This design was run with modified .lib files in place of the original ASAP7 PDK's. Gate delays, capacitances and power were changed (see the excerpt below), so these are not the results of the original ASAP7. The PDK's .lef, .gds and wire RC files are unchanged.

===== src/rtl/channel_readout_packer_pkg.sv =====
// channel_readout_packer_pkg: shared FSM states, frame tags and word-format widths.
package channel_readout_packer_pkg;
   localparam int TAG_W = 4;
   localparam int WORD_W = 16;
   localparam logic [TAG_W-1:0] TAG_HDR = 4'hA;
   localparam logic [TAG_W-1:0] TAG_TRL = 4'hF;
   typedef enum logic [2:0] {
      S_IDLE, S_HEADER, S_TSTAMP, S_READ, S_DRAIN, S_TRAILER, S_DONE
   } state_t;
endpackage


===== src/rtl/channel_readout_packer_fifo.sv =====
// readout_fifo: synchronous show-ahead FIFO; a push into a full FIFO succeeds when a pop happens in the same cycle.
module readout_fifo
   import channel_readout_packer_pkg::*;
#(
   parameter int AW = 4
) (
   input  logic              clk,
   input  logic              reset_n,
   input  logic              push,
   input  logic [WORD_W-1:0] push_data,
   input  logic              pop,
   output logic [WORD_W-1:0] pop_data,
   output logic              valid,
   output logic [AW:0]       count
);
   logic [WORD_W-1:0] mem [2**AW];
   logic [AW-1:0] wr_ptr, rd_ptr;
   logic wr_en, rd_en;
   assign valid = count != '0;
   assign rd_en = pop & valid;
   assign wr_en = push & (!count[AW] | rd_en);
   assign pop_data = valid ? mem[rd_ptr] : '0;
   always_ff @(posedge clk)
      if (wr_en) mem[wr_ptr] <= push_data;
   always_ff @(posedge clk or negedge reset_n)
      if (!reset_n) begin
         wr_ptr <= '0;
         rd_ptr <= '0;
         count <= '0;
      end else begin
         wr_ptr <= wr_ptr + AW'(wr_en);
         rd_ptr <= rd_ptr + AW'(rd_en);
         count <= count + (AW+1)'(wr_en) - (AW+1)'(rd_en);
      end
endmodule


===== src/rtl/channel_readout_packer.sv =====
// channel_readout_packer: reads a ringbuffer window and frames it as header/[timestamp]/samples/XOR trailer.
// Optional timestamp word enabled by CHANNEL_READOUT_PACKER_TIMESTAMP_EN.
module channel_readout_packer
   import channel_readout_packer_pkg::*;
#(
   parameter int SIZE = 12,
   parameter int WIDTH = 12,
   parameter int RD_LATENCY = 2,
   parameter int FIFO_AW = 4
) (
   input  logic             clk,
   input  logic             reset_n,
   input  logic             start,
   input  logic [3:0]       ch_id,
   input  logic [SIZE-1:0]  start_addr,
   input  logic [SIZE-1:0]  how_many,
   output logic             read_request,
   output logic [SIZE-1:0]  read_address,
   input  logic [WIDTH-1:0] sample_in,
   output logic [15:0]      out_data,
   output logic             out_valid,
   input  logic             out_ready,
   output logic             busy,
   output logic             spi_done
);
   localparam int DEPTH = 1 << FIFO_AW;
   state_t state;
   logic [3:0] ch;
   logic [SIZE-1:0] n, remaining;
   logic [WIDTH-1:0] csum;
   logic [RD_LATENCY-1:0] vld;
   logic [2:0] inflight;
   logic [FIFO_AW:0] count;
   logic full, pop, push, issue, cap, ctl_push;
   logic [WORD_W-1:0] push_data, ts_word;
`ifdef CHANNEL_READOUT_PACKER_TIMESTAMP_EN
   logic [15:0] ts_cnt;
`endif
   always_comb begin
      inflight = '0;
      for (int i = 0; i < RD_LATENCY; i++) inflight = inflight + 3'(vld[i]);
   end
   assign full = count[FIFO_AW];
   assign pop = out_valid & out_ready;
   assign cap = vld[RD_LATENCY-1];
   // credit covers reads still in flight so a captured sample always has room
   assign issue = state == S_READ && remaining != '0 && (int'(count) + int'(inflight)) < DEPTH;
   assign ctl_push = !full && (state == S_HEADER || state == S_TSTAMP || state == S_TRAILER);
   assign push = cap | ctl_push;
   assign push_data = cap ? {ch, sample_in} :
                      state == S_HEADER ? {TAG_HDR, n} :
                      state == S_TRAILER ? {TAG_TRL, csum} : ts_word;
   readout_fifo #(.AW(FIFO_AW)) u_fifo (
      .clk(clk),
      .reset_n(reset_n),
      .push(push),
      .push_data(push_data),
      .pop(pop),
      .pop_data(out_data),
      .valid(out_valid),
      .count(count)
   );
`ifdef CHANNEL_READOUT_PACKER_TIMESTAMP_EN
   always_ff @(posedge clk or negedge reset_n)
      if (!reset_n) begin
         ts_cnt <= '0;
         ts_word <= '0;
      end else begin
         ts_cnt <= ts_cnt + 16'd1;
         if (state == S_IDLE && start) ts_word <= ts_cnt;
      end
`else
   assign ts_word = '0;
`endif
   always_ff @(posedge clk or negedge reset_n)
      if (!reset_n) begin
         state <= S_IDLE;
         ch <= '0;
         n <= '0;
         remaining <= '0;
         csum <= '0;
         vld <= '0;
         read_request <= 1'b0;
         read_address <= '0;
         busy <= 1'b0;
         spi_done <= 1'b0;
      end else begin
         spi_done <= 1'b0;
         vld[0] <= issue;
         for (int i = 1; i < RD_LATENCY; i++) vld[i] <= vld[i-1];
         if (cap) csum <= csum ^ sample_in;
         case (state)
            S_IDLE:
               if (start) begin
                  ch <= ch_id;
                  n <= how_many;
                  remaining <= how_many;
                  read_address <= start_addr;
                  csum <= '0;
                  busy <= 1'b1;
                  read_request <= how_many != '0;
                  state <= S_HEADER;
               end
`ifdef CHANNEL_READOUT_PACKER_TIMESTAMP_EN
            S_HEADER: if (!full) state <= S_TSTAMP;
`else
            S_HEADER: if (!full) state <= S_READ;
`endif
            S_TSTAMP: if (!full) state <= S_READ;
            S_READ:
               if (remaining == '0) state <= S_DRAIN;
               else if (issue) begin
                  read_address <= read_address + 1'b1;
                  remaining <= remaining - 1'b1;
               end
            S_DRAIN:
               if (inflight == '0) begin
                  read_request <= 1'b0;
                  state <= S_TRAILER;
               end
            S_TRAILER: if (!full) state <= S_DONE;
            S_DONE:
               // trailer is the only word left; its handshake ends the frame
               if (pop && count == (FIFO_AW+1)'(1)) begin
                  spi_done <= 1'b1;
                  busy <= 1'b0;
                  state <= S_IDLE;
               end
            default: state <= S_IDLE;
         endcase
      end
endmodule

===== config.mk =====
export PLATFORM = asap7
export DESIGN_NAME = channel_readout_packer
export DESIGN_NICKNAME = d
export VERILOG_FILES = /design/src/rtl/channel_readout_packer_pkg.sv /design/src/rtl/channel_readout_packer_fifo.sv /design/src/rtl/channel_readout_packer.sv
export SDC_FILE = /design/constraint.sdc
export NUM_CORES = 1
export LEC_CHECK = 0
export BUFFER_PORTS_ARGS = -buffer_cell BUFx4_ASAP7_75t_R
export CORE_MARGIN = 1
export CORE_UTILIZATION = 57
export CORNER = WC
export CTS_BUF_LIST = BUFx8_ASAP7_75t_R
export CTS_CLUSTER_SIZE = 24
export DETAILED_ROUTE_END_ITERATION = 10
export HOLD_SLACK_MARGIN = 10.0
export PLACE_DENSITY_LB_ADDON = 0.15
export SKIP_LAST_GASP = 1
export SLEW_MARGIN = 0
export SYNTH_ARGS = -nofsm -noshare
export SYNTH_HDL_FRONTEND = slang
export SYNTH_HIERARCHICAL = 1
export SYNTH_MINIMUM_KEEP_SIZE = 0
export SYNTH_SLANG_ARGS = --single-unit
export WC_NLDM_LIB_FILES = /design/modified/asap7sc7p5t_AO_RVT_SS_nldm_211120.lib /design/modified/asap7sc7p5t_INVBUF_RVT_SS_nldm_220122.lib /design/modified/asap7sc7p5t_OA_RVT_SS_nldm_211120.lib /design/modified/asap7sc7p5t_SIMPLE_RVT_SS_nldm_211120.lib /design/modified/asap7sc7p5t_SEQ_RVT_SS_nldm_220123.lib

===== constraint.sdc =====
# times in ps, capacitances in fF
create_clock -name clk -period 410 [get_ports clk]
set_input_delay 0 -clock clk [delete_from_list [all_inputs] [get_ports clk]]
set_output_delay 0 -clock clk [all_outputs]
set_load 1 [all_outputs]

===== asap7_excerpts/config.mk =====
# Some lines of asap7/config.mk
# A value set with ?= is a default, which the design's own settings replace.
export DONT_USE_CELLS          = *x1p*_ASAP7* *xp*_ASAP7*
export DONT_USE_CELLS          += SDF* ICG*
export IO_PLACER_H             ?= M4
export IO_PLACER_V             ?= M5
export PLACE_DENSITY ?= 0.60
export MIN_ROUTING_LAYER       ?= M2
export MIN_CLK_ROUTING_LAYER   ?= M4
export MAX_ROUTING_LAYER       ?= M7

===== asap7_excerpts/tech.lef =====
# Some lines of asap7/lef/asap7_tech_1x_201209.lef
LAYER M1
  TYPE ROUTING ;
  DIRECTION VERTICAL ;
  PITCH 0.036 ;
  WIDTH 0.018 ;
END M1
LAYER M2
  TYPE ROUTING ;
  DIRECTION HORIZONTAL ;
  WIDTH 0.018 ;
  PITCH 0.045 0.036 ;
END M2
LAYER M3
  TYPE ROUTING ;
  DIRECTION VERTICAL ;
  PITCH 0.036 ;
  WIDTH 0.018 ;
END M3
LAYER M4
  TYPE ROUTING ;
  DIRECTION HORIZONTAL ;
  PITCH 0.048 ;
  WIDTH 0.024 ;
END M4
LAYER M5
  TYPE ROUTING ;
  DIRECTION VERTICAL ;
  PITCH 0.048 ;
  WIDTH 0.024 ;
END M5
LAYER M6
  TYPE ROUTING ;
  DIRECTION HORIZONTAL ;
  PITCH 0.064 ;
  WIDTH 0.032 ;
END M6
LAYER M7
  TYPE ROUTING ;
  DIRECTION VERTICAL ;
  PITCH 0.064 ;
  WIDTH 0.032 ;
  TYPE ROUTING ;
  DIRECTION VERTICAL ;
END M7
# Some lines of asap7/lef/asap7sc7p5t_28_R_1x_220121a.lef
SITE asap7sc7p5t
  CLASS CORE ;
  SIZE 0.054 BY 0.270 ;
END asap7sc7p5t

===== asap7_excerpts/setRC.tcl =====
# Some lines of asap7/setRC.tcl
# kohm/um and fF/um, for estimates until the routed wires are extracted.
set_layer_rc -layer M2 -resistance 4.62311E-02 -capacitance 1.84542E-01
set_layer_rc -layer M3 -resistance 3.63251E-02 -capacitance 1.53955E-01
set_layer_rc -layer M4 -resistance 2.03083E-02 -capacitance 1.89434E-01
set_layer_rc -layer M5 -resistance 1.93005E-02 -capacitance 1.71593E-01
set_layer_rc -layer M6 -resistance 1.18619E-02 -capacitance 1.76146E-01
set_layer_rc -layer M7 -resistance 1.25311E-02 -capacitance 1.47030E-01
set_wire_rc -signal -resistance 3.23151E-02 -capacitance 1.73323E-01
set_wire_rc -clock -resistance 5.13971E-02 -capacitance 1.44549E-01

===== asap7_excerpts/modified/cells.lib =====
/* modified .lib (not the original values) */
/* Excerpt of the modified library that the flow read. Cells: for some kinds of gate, the type with
   the most instances after synthesis (run 1). Some cells of the worst setup path after layout (run
   1) are included. Some of that path's arcs have their delay table, with only the index points near
   the path's slews and loads. Where several tables fit an arc's edges, the slowest sets its delay;
   tables that set no delay on this path are left out. The other tables are samples, cut to their
   first index points. All files have the units and conditions of the first. Everything else is left
   out. */
/* /design/modified/asap7sc7p5t_AO_RVT_SS_nldm_211120.lib (modified) */
library (asap7sc7p5t_AO_RVT_SS_nldm_211120) {
  delay_model : table_lookup;
  capacitive_load_unit (1,ff);
  leakage_power_unit : "1pW";
  time_unit : "1ps";
  voltage_unit : "1V";
  nom_voltage : 0.63;
  lu_table_template (delay_template_7x7_x1) {
    variable_1 : input_net_transition;
    variable_2 : total_output_net_capacitance;
  }
  cell (AO21x1_ASAP7_75t_R) {
    area : 0.08748;
    leakage_power () {
      value : 1675.35;
    }
    pin (Y) {
      direction : output;
      function : "(A1 * A2) + (B)";
      max_capacitance : 46.08;
      timing () {
        related_pin : "B";
        timing_sense : positive_unate;
        timing_type : combinational;
        when : "(!A1 * A2)";
        cell_fall (delay_template_7x7_x1) {
          index_1 ("5, 10, 20");
          index_2 ("0.72, 1.44");
          values ( \
            "26.2869, 30.1799", \
            "27.3475, 31.2296", \
            "29.3166, 33.2084" \
          );
        }
      }
    }
    pin (A1) {
      direction : input;
      capacitance : 0.571102;
    }
    pin (A2) {
      direction : input;
      capacitance : 0.58636;
    }
    pin (B) {
      direction : input;
      capacitance : 0.587347;
    }
  }
}
/* /design/modified/asap7sc7p5t_INVBUF_RVT_SS_nldm_220122.lib (modified) */
library (asap7sc7p5t_INVBUF_RVT_SS_nldm_211120) {
  lu_table_template (delay_template_7x7_x1) {
    variable_1 : input_net_transition;
    variable_2 : total_output_net_capacitance;
  }
  cell (BUFx12f_ASAP7_75t_R) {
    area : 0.26244;
    pin (Y) {
      direction : output;
      function : "A";
      max_capacitance : 368.64;
      timing () {
        related_pin : "A";
        timing_sense : positive_unate;
        timing_type : combinational;
        cell_rise (delay_template_7x7_x1) {
          index_1 ("20, 40");
          index_2 ("46.08, 92.16");
          values ( \
            "33.2292, 50.134", \
            "37.5788, 54.494" \
          );
        }
      }
    }
    pin (A) {
      direction : input;
      capacitance : 3.17665;
    }
  }
  cell (BUFx2_ASAP7_75t_R) {
    area : 0.0729;
    leakage_power () {
      value : 1320.13;
    }
    pin (Y) {
      direction : output;
      function : "A";
      max_capacitance : 92.16;
    }
    pin (A) {
      direction : input;
      capacitance : 0.73949;
    }
  }
  cell (INVx1_ASAP7_75t_R) {
    area : 0.04374;
    leakage_power () {
      value : 530.369;
    }
    pin (Y) {
      direction : output;
      function : "!A";
      max_capacitance : 46.08;
      timing () {
        related_pin : "A";
        timing_sense : negative_unate;
        timing_type : combinational;
        cell_rise (delay_template_7x7_x1) {
          index_1 ("5, 10, 20");
          index_2 ("0.72, 1.44");
          values ( \
            "11.2277, 16.5243", \
            "13.2272, 18.5604", \
            "17.1873, 22.6325" \
          );
        }
      }
    }
    pin (A) {
      direction : input;
      capacitance : 0.665581;
    }
  }
}
/* /design/modified/asap7sc7p5t_OA_RVT_SS_nldm_211120.lib (modified) */
library (asap7sc7p5t_OA_RVT_SS_nldm_211120) {
  lu_table_template (delay_template_7x7_x1) {
    variable_1 : input_net_transition;
    variable_2 : total_output_net_capacitance;
  }
  power_lut_template (power_template_7x7_x1) {
    variable_1 : input_transition_time;
    variable_2 : total_output_net_capacitance;
  }
  cell (OA211x2_ASAP7_75t_R) {
    area : 0.11664;
    pin (Y) {
      direction : output;
      function : "(A1 * B * C) + (A2 * B * C)";
      max_capacitance : 92.16;
      timing () {
        related_pin : "B";
        timing_sense : positive_unate;
        timing_type : combinational;
        when : "(A1 * A2 * C)";
        cell_fall (delay_template_7x7_x1) {
          index_1 ("5, 10, 20, 40");
          index_2 ("1.44, 2.88");
          values ( \
            "34.7658, 38.863", \
            "35.8835, 39.9922", \
            "37.9972, 42.1042", \
            "42.6333, 46.7375" \
          );
        }
      }
    }
    pin (A1) {
      direction : input;
      capacitance : 0.511345;
    }
    pin (A2) {
      direction : input;
      capacitance : 0.543985;
    }
    pin (B) {
      direction : input;
      capacitance : 0.412384;
    }
    pin (C) {
      direction : input;
      capacitance : 0.423926;
    }
  }
  cell (OA21x2_ASAP7_75t_R) {
    area : 0.10206;
    leakage_power () {
      value : 3743.52;
    }
    pin (Y) {
      direction : output;
      function : "(A1 * B) + (A2 * B)";
      max_capacitance : 92.16;
      internal_power () {
        related_pin : "B";
        when : "(!A1 * A2)";
        rise_power (power_template_7x7_x1) {
          index_1 ("5, 10");
          index_2 ("1.44, 2.88");
          values ( \
            "0.213364, 0.222737", \
            "0.210378, 0.219421" \
          );
        }
      }
    }
    pin (A1) {
      direction : input;
      capacitance : 0.579696;
    }
    pin (A2) {
      direction : input;
      capacitance : 0.613504;
    }
    pin (B) {
      direction : input;
      capacitance : 0.600717;
    }
  }
}
/* /design/modified/asap7sc7p5t_SIMPLE_RVT_SS_nldm_211120.lib (modified) */
library (asap7sc7p5t_SIMPLE_RVT_SS_nldm_211120) {
  lu_table_template (delay_template_7x7_x1) {
    variable_1 : input_net_transition;
    variable_2 : total_output_net_capacitance;
  }
  power_lut_template (power_template_7x7_x1) {
    variable_1 : input_transition_time;
    variable_2 : total_output_net_capacitance;
  }
  cell (AND3x1_ASAP7_75t_R) {
    area : 0.08748;
    leakage_power () {
      value : 1432.41;
    }
    pin (Y) {
      direction : output;
      function : "(A * B * C)";
      max_capacitance : 46.08;
      timing () {
        related_pin : "A";
        timing_sense : positive_unate;
        timing_type : combinational;
        cell_rise (delay_template_7x7_x1) {
          index_1 ("5, 10");
          index_2 ("0.72, 1.44, 2.88");
          values ( \
            "20.3887, 24.0977, 30.5323", \
            "21.1583, 24.8454, 31.2984" \
          );
        }
      }
    }
    pin (A) {
      direction : input;
      capacitance : 0.630968;
    }
    pin (B) {
      direction : input;
      capacitance : 0.587803;
    }
    pin (C) {
      direction : input;
      capacitance : 0.586894;
    }
  }
  cell (FAx1_ASAP7_75t_R) {
    area : 0.20412;
    leakage_power () {
      value : 2759.11;
    }
    pin (CON) {
      direction : output;
      function : "(!A * !B) + (!A * !CI) + (!B * !CI)";
      max_capacitance : 46.08;
      timing () {
        related_pin : "A";
        timing_sense : negative_unate;
        timing_type : combinational;
        cell_rise (delay_template_7x7_x1) {
          index_1 ("5, 10, 20");
          index_2 ("0.72, 1.44");
          values ( \
            "25.8314, 34.0952", \
            "27.3404, 35.6294", \
            "30.0056, 38.3241" \
          );
        }
      }
    }
    pin (SN) {
      direction : output;
      function : "(A * B * !CI) + (A * !B * CI) + (!A * B * CI) + (!A * !B * !CI)";
      max_capacitance : 46.08;
    }
    pin (A) {
      direction : input;
      capacitance : 1.59735;
    }
    pin (B) {
      direction : input;
      capacitance : 1.74778;
    }
    pin (CI) {
      direction : input;
      capacitance : 1.32629;
    }
  }
  cell (NAND2x1_ASAP7_75t_R) {
    area : 0.08748;
    leakage_power () {
      value : 693.532;
    }
    pin (Y) {
      direction : output;
      function : "(!A) + (!B)";
      max_capacitance : 46.08;
      timing () {
        related_pin : "B";
        timing_sense : negative_unate;
        timing_type : combinational;
        cell_fall (delay_template_7x7_x1) {
          index_1 ("40, 80, 160");
          index_2 ("0.72, 1.44, 2.88");
          values ( \
            "11.4544, 14.7293, 19.8847", \
            "14.6625, 19.1548, 26.2836", \
            "18.4424, 24.7207, 34.5112" \
          );
        }
      }
      internal_power () {
        related_pin : "B";
        rise_power (power_template_7x7_x1) {
          index_1 ("5, 10");
          index_2 ("0.72, 1.44");
          values ( \
            "0.222961, 0.229935", \
            "0.213804, 0.222536" \
          );
        }
      }
    }
    pin (A) {
      direction : input;
      capacitance : 1.11913;
    }
    pin (B) {
      direction : input;
      capacitance : 1.11858;
    }
  }
  cell (NOR2x1_ASAP7_75t_R) {
    area : 0.08748;
    leakage_power () {
      value : 1068.5;
    }
    pin (Y) {
      direction : output;
      function : "(!A * !B)";
      max_capacitance : 46.08;
      timing () {
        related_pin : "A";
        timing_sense : negative_unate;
        timing_type : combinational;
        cell_rise (delay_template_7x7_x1) {
          index_1 ("5, 10");
          index_2 ("0.72, 1.44");
          values ( \
            "14.0841, 18.7807", \
            "15.7326, 20.464" \
          );
        }
      }
    }
    pin (A) {
      direction : input;
      capacitance : 1.07183;
    }
    pin (B) {
      direction : input;
      capacitance : 1.08945;
    }
  }
  cell (OR4x1_ASAP7_75t_R) {
    area : 0.10206;
    leakage_power () {
      value : 1001.96;
    }
    pin (Y) {
      direction : output;
      function : "(A) + (B) + (C) + (D)";
      max_capacitance : 46.08;
      timing () {
        related_pin : "A";
        timing_sense : positive_unate;
        timing_type : combinational;
        cell_rise (delay_template_7x7_x1) {
          index_1 ("5, 10");
          index_2 ("0.72, 1.44, 2.88");
          values ( \
            "16.2399, 20.3508, 28.2265", \
            "17.8186, 21.9303, 29.8489" \
          );
        }
      }
    }
    pin (A) {
      direction : input;
      capacitance : 0.581687;
    }
    pin (B) {
      direction : input;
      capacitance : 0.535374;
    }
    pin (C) {
      direction : input;
      capacitance : 0.531146;
    }
    pin (D) {
      direction : input;
      capacitance : 0.551193;
    }
  }
  cell (TIEHIx1_ASAP7_75t_R) {
    area : 0.04374;
    leakage_power () {
      value : 1.44451;
    }
    pin (H) {
      direction : output;
      function : "1";
    }
  }
  cell (XNOR2x2_ASAP7_75t_R) {
    area : 0.16038;
    leakage_power () {
      value : 3673.56;
    }
    pin (Y) {
      direction : output;
      function : "(A * B) + (!A * !B)";
      max_capacitance : 92.16;
      timing () {
        related_pin : "A";
        timing_sense : positive_unate;
        timing_type : combinational;
        when : "B";
        cell_rise (delay_template_7x7_x1) {
          index_1 ("5, 10");
          index_2 ("1.44, 2.88");
          values ( \
            "21.9136, 25.9578", \
            "22.823, 26.8686" \
          );
        }
      }
    }
    pin (A) {
      direction : input;
      capacitance : 1.03752;
    }
    pin (B) {
      direction : input;
      capacitance : 0.98761;
    }
  }
}
/* /design/modified/asap7sc7p5t_SEQ_RVT_SS_nldm_220123.lib (modified) */
library (asap7sc7p5t_SEQ_RVT_SS_nldm_220123) {
  lu_table_template (delay_template_7x7) {
    variable_1 : input_net_transition;
    variable_2 : total_output_net_capacitance;
  }
  power_lut_template (passive_power_template_7x1) {
    variable_1 : input_transition_time;
  }
  cell (DFFASRHQNx1_ASAP7_75t_R) {
    area : 0.37908;
    pin (QN) {
      direction : output;
      function : "IQN";
      max_capacitance : 46.08;
      timing () {
        related_pin : "CLK";
        timing_sense : non_unate;
        timing_type : rising_edge;
        cell_rise (delay_template_7x7) {
          index_1 ("5, 10, 20");
          index_2 ("1.44, 2.88");
          values ( \
            "54.3022, 63.0659", \
            "55.5091, 64.2702", \
            "57.9311, 66.6933" \
          );
        }
      }
    }
    pin (CLK) {
      direction : input;
      capacitance : 0.607575;
    }
    pin (D) {
      direction : input;
      capacitance : 0.738935;
    }
    pin (RESETN) {
      direction : input;
      capacitance : 0.985635;
    }
    pin (SETN) {
      direction : input;
      capacitance : 1.43697;
    }
    ff (IQN,IQNN) {
      clear : "!SETN";
      clocked_on : "CLK";
      next_state : "!D";
      preset : "!RESETN";
    }
  }
  cell (DFFHQNx1_ASAP7_75t_R) {
    area : 0.2916;
    leakage_power () {
      value : 2550.07;
    }
    pin (QN) {
      direction : output;
      function : "IQN";
      max_capacitance : 46.08;
    }
    pin (CLK) {
      direction : input;
      capacitance : 0.625293;
      internal_power () {
        when : "(!D * !QN)";
        fall_power (passive_power_template_7x1) {
          index_1 ("5, 10");
          values ( \
            "0.708544, 0.705242" \
          );
        }
      }
    }
    pin (D) {
      direction : input;
      capacitance : 0.734616;
    }
    ff (IQN,IQNN) {
      clocked_on : "CLK";
      next_state : "!D";
    }
  }
}

# results with the modified .lib
The excerpt's cells in the synthesized netlist (run 1)
{"lib_cell": "NAND2x1", "count": 319, "total_area_um2": 27.906}
{"lib_cell": "DFFHQNx1", "count": 256, "total_area_um2": 74.650}
{"lib_cell": "OA21x2", "count": 193, "total_area_um2": 19.698}
{"lib_cell": "AO21x1", "count": 187, "total_area_um2": 16.359}
{"lib_cell": "INVx1", "count": 175, "total_area_um2": 7.654}
{"lib_cell": "NOR2x1", "count": 110, "total_area_um2": 9.623}
{"lib_cell": "OA211x2", "count": 108, "total_area_um2": 12.597}
{"lib_cell": "BUFx2", "count": 94, "total_area_um2": 6.853}
{"lib_cell": "DFFASRHQNx1", "count": 73, "total_area_um2": 27.673}
{"lib_cell": "AND3x1", "count": 68, "total_area_um2": 5.949}
{"lib_cell": "OR4x1", "count": 20, "total_area_um2": 2.041}
{"lib_cell": "BUFx12f", "count": 7, "total_area_um2": 1.837}
{"lib_cell": "XNOR2x2", "count": 7, "total_area_um2": 1.123}
{"lib_cell": "TIEHIx1", "count": 2, "total_area_um2": 0.087}
{"lib_cell": "FAx1", "count": 1, "total_area_um2": 0.204}
{"lib_cell": "other types (36)", "count": 231, "total_area_um2": 27.352}
{"lib_cell": "all cells", "count": 1851, "total_area_um2": 241.605}

Worst setup path after layout (run 1), arc by arc
Loads are pin plus wire capacitance. Wire resistance can move a delay away from a plain table lookup.
{"block": "layout_path_start", "path_kind": "register to output", "launch_clock_arrival_ps": 79.3}
{"lib_cell": "DFFASRHQNx1", "pins": "CLK to QN", "edge_in_out": "rise to rise", "input_wire_delay_ps": 0.0, "input_transition_ps": 17.4, "fanout": 2, "load_cap_fF": 1.71, "arc_delay_ps": 58.9}
{"lib_cell": "BUFx3", "pins": "A to Y", "edge_in_out": "rise to rise", "input_wire_delay_ps": 0.1, "input_transition_ps": 29.7, "fanout": 3, "load_cap_fF": 8.49, "arc_delay_ps": 30.4}
{"lib_cell": "BUFx12f", "pins": "A to Y", "edge_in_out": "rise to rise", "input_wire_delay_ps": 1.1, "input_transition_ps": 32.1, "fanout": 54, "load_cap_fF": 52.62, "arc_delay_ps": 25.0}
{"lib_cell": "NAND2x1", "pins": "B to Y", "edge_in_out": "rise to fall", "input_wire_delay_ps": 29.5, "input_transition_ps": 102.3, "fanout": 1, "load_cap_fF": 0.55, "arc_delay_ps": 14.5}
{"lib_cell": "OA211x2", "pins": "B to Y", "edge_in_out": "fall to fall", "input_wire_delay_ps": 0.1, "input_transition_ps": 17.6, "fanout": 1, "load_cap_fF": 0.67, "arc_delay_ps": 35.3}
{"lib_cell": "AO21x1", "pins": "B to Y", "edge_in_out": "fall to fall", "input_wire_delay_ps": 0.1, "input_transition_ps": 13.4, "fanout": 1, "load_cap_fF": 0.56, "arc_delay_ps": 27.1}
{"lib_cell": "AO22x1", "pins": "A2 to Y", "edge_in_out": "fall to fall", "input_wire_delay_ps": 0.0, "input_transition_ps": 12.8, "fanout": 1, "load_cap_fF": 2.12, "arc_delay_ps": 40.3}
{"lib_cell": "AO21x2", "pins": "B to Y", "edge_in_out": "fall to fall", "input_wire_delay_ps": 0.7, "input_transition_ps": 28.0, "fanout": 1, "load_cap_fF": 1.93, "arc_delay_ps": 38.4}
{"lib_cell": "BUFx4", "pins": "A to Y", "edge_in_out": "fall to fall", "input_wire_delay_ps": 0.4, "input_transition_ps": 20.8, "fanout": 1, "load_cap_fF": 1.12, "arc_delay_ps": 27.6}
{"block": "layout_path_end", "arrival_ps": 408.9, "required_time_ps": 410.0, "path_slack_ps": 1.1}

# results with the modified .lib
==> run_results.csv, run 1 <==
group,metric,value,unit
run_status,status,"finished clean",
logic_synthesis,ys_seq_elements,329,
drt,wirelength_m2,1.93,mm
cells_and_area,layout-drive-gt1-share,34.3,%
cts,clk_path_buf_depth,3,
setup_path,slowest_delay,59,ps
drt,vias_per_cell,7.62,
setup_path,path_buf_inv,3,
timing,timing.fmax,2.45,GHz
timing,slew_viol_final,0,
global_route,grt_pass1_wl,8.03,mm
cts,cts-buffers-inserted,36,
timing,rsz0062_at_grt,"true",
setup_path,r2r-start,"state[0]",
timing,relSlewSlack,34.6,%
die,core,416,sq um
logic_synthesis,yosys_warnings,33,
setup_path,rr_worst_depth,9,
cells_and_area,diodes,0,
timing,post-route-period-util,99.7,%
setup_path,path_class,"flip-flop to primary output",
setup_path,crit_path_top_delay_cell,"DFFASRHQNx1",
logic_synthesis,async_flop_share,22.2,%
setup_path,r2r_end,"u_fifo/mem[12][1]",
logic_synthesis,synth.most_common_cell,"NAND2x1",
power,ir_worst_vdd,0.00703,V
cts,cts.sinks,329,
logic_synthesis,synth_area_leader_cell,"DFFHQNx1",
die,rows,75,
logic_synthesis,netlist_instances,1851,
logic_synthesis,syn-cell-area,242,sq um
global_route,track_usage,12.1,%
drt,drc,0,
global_route,grt_max_degree,77,
timing,worst_pin_slew,209,ps
logic_synthesis,yosys-top-cells-count,"319 x NAND2x1, 256 x DFFHQNx1, 193 x OA21x2",
timing,skew,9.52,ps
setup_path,endpoint_kind,"primary output",
die,boundaryPins,76,
logic_synthesis,yosysUniqueCellTypes,51,
setup_path,cp_max_fo,54,
drt,ant_nets,0,
flow_run,drv_cap,0,
logic_synthesis,synth_flop_cell,"DFFHQNx1",
setup_path,cp-start-kind,"flip-flop",
placement,dp_hpwl,3.24,mm
placement,portBuffers,75,
power,totalPowerFinal,5090,uW
cells_and_area,fin_nets,2163,
cts,h-tree-depth,2,
setup_path,cp_top_family,"compound AO/OA/AOI/OAI gates",
logic_synthesis,yosys-top-cells-area,"DFFHQNx1 31%, NAND2x1 12%, DFFASRHQNx1 11%",
drt,drt_wl_total,5.13,mm
power,p_per_area,18900,nW/um^2
setup_path,timing.reg2reg.setup_slack,3,ps
cts,clockRootBuffer,"BUFx8",
die,dieWidth,22.6,um
cells_and_area,area_growth,11.6,%
setup_path,worst-path-stages,8,
placement,place_congestion,0.562,
cts,cts_tree,"built",
drt,wl_m3,2.54,mm
setup_path,crit_start,"u_fifo/rd_ptr[1]",
die,initial_core_util,58.1,%
timing,min_period,409,ps
logic_synthesis,synth_top_area_share,30.9,%
logic_synthesis,yosysSeqAreaShare,42.4,%
power,p_leak,2.96,uW
drt,drtPass1Iterations,4,
worst_hold_path,hold_path.class,"primary input to async pin",
drt,wl_per_cell,2.24,um
setup_path,cp.required,410,ps
global_route,grt_pass1_vias,15800,
setup_path,crit_arrival,409,ps
cells_and_area,finish.utilization,64.9,%
drt,m4_length,526,um
cts,clk_pin_slew_worst_paths,21,ps
cts,insertion_delay,84,ps
logic_synthesis,synth_area_per_cell,0.131,sq um
drt,drt_iter0_drc,455,
timing,setup_viol,0,
die,die-area,510,sq um
drt,via_count,17500,
global_route,grt-ovfl-total,0,
setup_path,path_cells,"BUFx3, BUFx12f, NAND2x1, OA211x2, AO21x1, AO22x1, AO21x2, BUFx4",
timing,final_hold_viol_count,0,
die,fp.dieH,22.6,um
setup_path,cp-endpoint,"out_data[10]",
kinds of logic after synthesis:
family / after synthesis / share of synthesized area [%]
compound gates: 594 / 26.0
xor+xnor: 9 / 0.597
fa+ha+maj: 2 / 0.139
buf+inv: 320 / 8.73
flops: 329 / 42.4
other cells: 2 / 0.0362
simple gates: 595 / 22.2
routing by layer:
| metal | vias to the layer above | GRT usage, % | part of all wire, % |
|---|---|---|---|
| M7 | - | 0 | 0 |
| M6 | 0 | 0 | 0 |
| M5 | 0 | 2.65 | 2.7 |
| M4 | 145 | 2.78 | 10 |
| M3 | 1092 | 24.8 | 49 |
| M2 | 9537 | 28.5 | 38 |
| M1 | 6686 | - | - |
where the power goes:
| group | total (uW) | internal (uW) | switching [uW] |
|---|---|---|---|
| clock | 577 | 246 | 332 |
| sequential | 2270 | 2000 | 276 |
| combinational | 2240 | 1260 | 972 |
| total | 5090 | 3500 | 1580 |
worst reg2reg max path, stage by stage (launching register included):
cell and delay (ps):
DFFASRHQNx1 68, NAND2x1 15, OR2x2 32, AO21x1 34, NAND2x1 28, OA21x2 41
AND3x1 45, AND2x4 49, NOR2x1 56, AO21x1 32
area by class of cell:
type | count | area, sq um
Fill cell | 2111 | 146
Inverter | 178 | 7.87
Tap cell | 150 | 4.37
Clock buffer | 38 | 6.65
Tie cell | 73 | 3.19
Sequential cell | 329 | 102
Timing Repair Buffer | 300 | 25.8
Multi-Input combinational cell | 1200 | 118
Clock inverter | 22 | 1.15
cell usage in the layout (no fill, tap or decap), drive strengths merged, types with 3 or more instances in the layout:
cell       instances
OA22               3
OR2                5
AO21             199
AOI21             20
AND4              11
AND2              30
DFFHQN           256
AOI211             5
BUF              338
NAND2            320
AND5               3
TIEHI             73
INV              200
OR4               20
AND3              71
AO22              19
OAI22              4
XNOR2              7
AO221             14
DFFASRHQN         73
OAI21              7
OA21             193
NOR2             111
OA211            108
NAND3              3
AO32              13
OR3               18
state kept, by name (all words and copies together) (netlist names), 4 cells and up:
name	flops
read_address	12
u_fifo/count	5
n	12
remaining	12
u_fifo/mem	256
u_fifo/wr_ptr	4
ch	4
csum	12
u_fifo/rd_ptr	4
worst min-delay path by stage:
stage	to	slack [ps]
2_1_floorplan	busy	-18
3_3_place_gp	ch[2]	37
4_1_cts	read_address[10]	11
5_1_grt	read_address[7]	12
3_5_place_dp	ch[2]	38
6_report	n[10]	11
timing repair:
item	in CTS	in global routing
endpoints found under the setup margin	16	93
setup buffers	7	2
pin swaps	1	3
hold buffers	148	0
endpoints found under the hold margin	129	0
metrics by stage:
stage	std cells	worst slack, ps	hold slack [ps]	area, sq um	TNS (ps)
detailed placement	2073	7.79	38.1	250	0
global placement	2073	14.4	37.2	250	0
global route	2290	-6.67	12.0	270	-87.7
finish	2290	1.13	11.4	270	0
CTS	2288	2.88	11.0	269	0
floorplan	1922	-2.39	-18.4	245	-27.3
Power figures use the tool's default switching activity.
==> inputs of run 2 (changes only) <==
ABC_CLOCK_PERIOD_IN_PS = 410   (was unset)
BUFFER_PORTS_ARGS = unset   (was -buffer_cell BUFx4_ASAP7_75t_R)
CORE_UTILIZATION = 59   (was 57)
DONT_BUFFER_PORTS = 1   (was unset)
SYNTH_HIERARCHICAL = unset   (was 1)
SYNTH_MINIMUM_KEEP_SIZE = unset   (was 0)
# results with the modified .lib
==> run_results.csv, run 2 <==
group,metric,value,unit
cells_and_area,diodes,0,
timing,final_hold_viol_count,0,
drt,via_count,17000,
cts,insertion_delay,83,ps
timing,relSlewSlack,37.1,%
timing,post-route-period-util,96.8,%
setup_path,cp.required,410,ps
drt,drc,0,
power,ir_worst_vdd,0.00599,V
cts,cts_setup_buffers,0,
cts,clockRootBuffer,"BUFx8",
die,rows,74,
drt,m4_length,470,um
setup_path,endpoint_kind,"primary output",
cts,h-tree-depth,2,
global_route,grt_pass1_wl,7.83,mm
timing,timing.fmax,2.52,GHz
setup_path,crit_arrival,397,ps
logic_synthesis,async_flop_share,22.2,%
setup_path,path_class,"flip-flop to primary output",
cells_and_area,layout_common_cells,"406 x NAND2x1, 301 x OA21x2, 256 x DFFHQNx1",
die,die-area,497,sq um
die,boundaryPins,76,
cells_and_area,largest_reg_flops,256,
logic_synthesis,yosys-top-cells-count,"406 x NAND2x1, 301 x OA21x2, 256 x DFFHQNx1",
cts,clk_path_buf_depth,3,
placement,place_congestion,0.553,
drt,drt_wl_total,4.95,mm
run_status,status,"finished clean",
cts,clk_pin_slew_worst_paths,20,ps
global_route,grt_max_degree,74,
drt,wl_m3,2.43,mm
drt,ant_nets,0,
cells_and_area,fin_nets,2143,
timing,skew,7.62,ps
die,fp.dieH,22.3,um
cells_and_area,area_growth,9.80,%
placement,portBuffers,0,
cells_and_area,top_register,"u_fifo.mem",
logic_synthesis,yosys-top-cells-area,"DFFHQNx1 31%, NAND2x1 15%, OA21x2 13%",
logic_synthesis,netlist_instances,1875,
cts,cts-buffers-inserted,37,
cells_and_area,mostFrequentLayoutCell,"NAND2x1",
timing,min_period,397,ps
timing,setup_ws,13.2,ps
logic_synthesis,yosysUniqueCellTypes,46,
placement,dpl_cell_area,243,sq um
logic_synthesis,synth_top_area_share,30.7,%
die,dieWidth,22.3,um
die,core,405,sq um
logic_synthesis,synth.most_common_cell,"NAND2x1",
power,p_per_area,20300,nW/um^2
power,p_leak,2.93,uW
drt,wl_per_cell,2.18,um
drt,drtPass1Iterations,4,
cells_and_area,stdcell_area,267,sq um
logic_synthesis,synth_flop_cell,"DFFHQNx1",
logic_synthesis,synth_area_leader_cell,"DFFHQNx1",
timing,slew_viol_final,0,
cells_and_area,fin_cells,2274,
power,totalPowerFinal,5430,uW
cells_and_area,fillers,2097,
logic_synthesis,ys_seq_elements,329,
placement,dp_cells,1994,
drt,vias_per_cell,7.49,
timing,setup_viol,0,
placement,place_ws,23.1,ps
logic_synthesis,synth_area_per_cell,0.130,sq um
cts,cts_tree,"built",
setup_path,cp_max_fo,51,
timing,worst_pin_slew,201,ps
logic_synthesis,yosysSeqAreaShare,42.1,%
placement,dp_hpwl,2.92,mm
timing,rsz0062_at_grt,"false",
setup_path,cp-start-kind,"flip-flop",
global_route,track_usage,11.9,%
drt,wirelength_m2,1.91,mm
global_route,grt_pass1_vias,15400,
logic_synthesis,yosys_warnings,1,
logic_synthesis,syn-cell-area,243,sq um
drt,drt_iter0_drc,432,
flow_run,drv_cap,0,
timing,fin_setup_tns,0,ps
worst_hold_path,hold_path.class,"primary input to flip-flop",
cts,cts.sinks,329,
die,initial_core_util,60.1,%
global_route,grt-ovfl-total,0,
cells_and_area,layout-drive-gt1-share,40.8,%
[run 2: cell types whose count changed after synthesis, moves of 12 or more]
| cell | before | now |
|---|---|---|
| AO21x1 | 187 | 61 |
| OA21x2 | 193 | 301 |
| NOR2x1 | 110 | 10 |
| NAND2x1 | 319 | 406 |
| OR3x1 | 18 | 74 |
| OA211x2 | 108 | 131 |
| AND2x2 | 27 | 47 |
| INVx1 | 175 | 194 |
| AO22x1 | 19 | 2 |
| OR4x1 | 20 | 4 |
| AND3x1 | 68 | 53 |
| XNOR2x2 | 7 | 22 |
| AO221x2 | 0 | 12 |
| BUFx6f | 10 | 22 |
[run 2: what timing repair did]
action                     4_1_cts  5_1_grt
setup endpoints to repair        0        6
hold endpoints to repair       210        6
hold buffers                   210        3
[run 2: final cells by class]
class	instances	area [sq um]	area share (%)
clock buffers	41	7.17	2.69
clock inverters	26	1.36	0.508
inverters	197	8.75	3.28
multi-input cells	1197	119	44.5
flip-flops and latches	329	102	38.3
well taps	148	4.32	1.62
tie cells	73	3.19	1.20
repair buffers	263	21.0	7.85
[run 2: worst max-delay path, cell delays in order, from the launching register on]
cell	delay, ps
DFFASRHQNx1	71
BUFx10	37
BUFx10	41
NAND2x1	13
OA211x2	35
OR3x1	42
AND3x1	18
OA21x2	26
[run 2: kinds of logic after synthesis]
logic type,after synthesis,share of synthesized area (%)
AOI/OAI and AO/OA,549,24.5
xor gates and xnor gates,23,1.52
adders and majority gates,2,0.138
buffers and inverters,348,9.05
DFF,329,42.1
other,1,0.0180
and+or+nand+nor,623,22.7
[run 2: path summary, 6_finish.rpt]
check / from / end / slack [ps] / cells past startpoint
min in group asynchronous: reset_n / csum[6] / 22 / 7
min reg2reg: u_fifo.mem[11][12] / u_fifo.mem[11][12] / 63 / 2
max in group asynchronous: reset_n / read_address[11] / 308 / 7
min: sample_in[10] / csum[10] / 13 / 6
max: u_fifo.rd_ptr[1] / out_data[10] / 13 / 7
max reg2reg: read_address[0] / read_address[8] / 24 / 8
[run 2: where the power goes]
group	internal, uW	switching [uW]
sequential	2070	284
clock	266	336
combinational	1470	1000
[run 2: layer usage]
metal	track usage, %	vias to the layer above	share of wire, %
M1	-	6572	-
M5	2.47	4	2.7
M6	0	4	0
M2	28.1	9351	39
M7	0	-	0.020
M3	24.5	966	49
M4	2.98	140	9.5
[run 2: stage by stage]
stage	utilization (%)	hold slack, ps
2_1_floorplan	-	-18.4
3_3_place_gp	60.0	-14.0
3_5_place_dp	60.0	-14.9
4_1_cts	65.9	10.0
5_1_grt	66.0	10.3
6_report	66.0	13.4
==> inputs of run 3 (changes only) <==
--- a/config.mk
+++ b/config.mk
@@ -20,4 +20,6 @@
 export SYNTH_ARGS = -nofsm -noshare
 export SYNTH_HDL_FRONTEND = slang
+export SYNTH_HIERARCHICAL = 1
+export SYNTH_MINIMUM_KEEP_SIZE = 0
 export SYNTH_SLANG_ARGS = --single-unit
 export WC_NLDM_LIB_FILES = /design/modified/asap7sc7p5t_AO_RVT_SS_nldm_211120.lib /design/modified/asap7sc7p5t_INVBUF_RVT_SS_nldm_220122.lib /design/modified/asap7sc7p5t_OA_RVT_SS_nldm_211120.lib /design/modified/asap7sc7p5t_SIMPLE_RVT_SS_nldm_211120.lib /design/modified/asap7sc7p5t_SEQ_RVT_SS_nldm_220123.lib
==> constraint.sdc (replaced) <==
# times in ps, capacitances in fF
create_clock -name clk -period 410 [get_ports clk]
set_input_delay 0 -clock clk [delete_from_list [all_inputs] [get_ports clk]]
set_output_delay 0 -clock clk [all_outputs]
set_load 5 [all_outputs]
# results with the modified .lib
==> run_results.csv, run 3 (same netlist as run 1, synthesis figures left out) <==
group,metric,value,unit
drt,m4_length,613,um
global_route,grt-ovfl-total,0,
setup_path,path_cells,"BUFx3, BUFx16f, NAND2x1, OA211x2, AO21x1, AO22x1, AO21x2",
power,ir_worst_vdd,0.00796,V
cells_and_area,layout_common_cells,"317 x NAND2x1, 265 x BUFx2, 256 x DFFHQNx1",
setup_path,crit_path_top_delay_cell,"DFFASRHQNx1",
timing,min_period,404,ps
cells_and_area,layout-drive-gt1-share,34.8,%
die,initial_core_util,59.9,%
cells_and_area,area_growth,11.0,%
placement,dp_hpwl,3.08,mm
setup_path,path_class,"flip-flop to primary output",
timing,skew,6.96,ps
drt,drt_wl_total,5.36,mm
timing,timing.fmax,2.48,GHz
drt,vias_per_cell,7.80,
cells_and_area,fillers,1984,
cts,cts.sinks,329,
die,boundaryPins,76,
cts,cts_tree,"built",
drt,ant_nets,0,
setup_path,crit_start,"u_fifo/rd_ptr[1]",
setup_path,rr_worst_depth,9,
die,core,404,sq um
cells_and_area,fin_cells,2289,
die,die-area,494,sq um
setup_path,slowest_delay,59,ps
setup_path,cp_max_fo,76,
worst_hold_path,hold_path.class,"primary input to async pin",
setup_path,r2r-start,"state[0]",
setup_path,timing.reg2reg.setup_slack,12,ps
placement,place_congestion,0.558,
cells_and_area,diodes,0,
timing,worst_pin_slew,186,ps
die,dieWidth,22.2,um
die,fp.dieH,22.2,um
timing,final_hold_viol_count,0,
drt,top_layer,"M5",
die,rows,74,
drt,wl_m3,2.62,mm
cells_and_area,fin_nets,2163,
flow_run,drv_cap,0,
setup_path,endpoint_kind,"primary output",
timing,post-route-period-util,98.5,%
cts,clockRootBuffer,"BUFx8",
timing,hold_ws,15.4,ps
cts,insertion_delay,82,ps
global_route,grt_pass1_wl,8.19,mm
placement,dp_cells,1989,
setup_path,cp-start-kind,"flip-flop",
global_route,grt_pass1_vias,15800,
placement,portBuffers,0,
drt,wirelength_m2,1.97,mm
drt,wl_per_cell,2.34,um
setup_path,cp.required,410,ps
setup_path,crit_arrival,404,ps
timing,setup_viol,0,
setup_path,r2r_end,"u_fifo/mem[0][5]",
drt,drc,0,
run_status,status,"finished clean",
setup_path,cp-endpoint,"out_data[13]",
cells_and_area,top_register,"u_fifo/mem",
global_route,grt_max_degree,153,
drt,via_count,17800,
drt,drtPass1Iterations,4,
global_route,track_usage,12.6,%
cts,clk_pin_slew_worst_paths,18,ps
cts,clk_path_buf_depth,3,
drt,drt_iter0_drc,469,
cells_and_area,mostFrequentLayoutCell,"NAND2x1",
cts,cts-buffers-inserted,36,
power,p_per_area,19200,nW/um^2
power,p_leak,2.94,uW
cells_and_area,largest_reg_flops,256,
timing,slew_viol_final,0,
timing,relSlewSlack,41.8,%
cts,h-tree-depth,2,
run 3: cell count changes in the layout (fill, tap and decap cells not counted), moves of 15 or more:
cell,previous run,this run
OR3x1,74,18
NOR2x1,10,110
AND2x2,47,27
OR4x1,4,20
AO21x1,53,184
OA21x2,301,193
INVx1,207,182
BUFx2,232,265
XNOR2x2,22,7
NAND2x1,406,317
OA211x2,131,108
run 3: how the worst min path moves through the flow:
stage,start,to,slack (ps),cells after the start
after global placement,reset_n,read_address[6],-13,0
after global routing,start_addr[3],read_address[3],14,5
after detailed placement,reset_n,read_address[6],-14,0
after CTS,ch_id[3],ch[3],10,6
after floorplan,reset_n,busy,-18,0
final,reset_n,read_address[5],15,6
run 3: what timing repair did:
item,CTS,global route
setup endpoints to repair,11,122
gates cloned,1,3
pin swaps,0,11
hold buffers,230,0
hold endpoints to repair,294,0
setup buffers,3,2
run 3: critical path, delay by kind of cell, from the launching register on:
kind	cells	cell delay, ps
AO/OA/AOI/OAI	4	143
buffers and inverters	2	64
flip-flops	1	59
AND/OR/NAND/NOR	1	16
run 3: final cells by class:
type / count / area [sq um] / share of cell area, %
multi-input cells: 1201 / 119 / 44.2
repair buffers: 299 / 24.0 / 8.94
tie cells: 73 / 3.19 / 1.19
flip-flops and latches: 329 / 102 / 38.2
inverters: 178 / 7.87 / 2.94
clock inverters: 24 / 1.34 / 0.500
well taps: 148 / 4.32 / 1.61
clock buffers: 37 / 6.47 / 2.41
run 3: layer usage:
layer,GRT usage [%],vias to the layer above
M5,3.02,0
M6,0,0
M3,25.4,1321
M7,0,-
M1,-,6689
M2,30.1,9695
M4,2.81,141
run 3: where the power goes:
| group | internal [uW] | total, uW | switching (uW) |
|---|---|---|---|
| combinational | 1220 | 2290 | 1070 |
| sequential | 2000 | 2280 | 284 |
| clock | 242 | 578 | 336 |
| total | 3460 | 5150 | 1690 |
run 3: per-stage QoR:
step	TNS (ps)	instance area, sq um	total power (uW)	setup slack (ps)	util (%)
floorplan	-27.3	245	4250	-2.39	-
global placement	0	242	4400	15.2	59.9
detailed placement	0	242	4410	6.53	59.9
CTS	0	267	5090	5.03	66.2
global route	-18.0	268	5270	-4.55	66.5
finish	0	268	5150	6.05	66.5
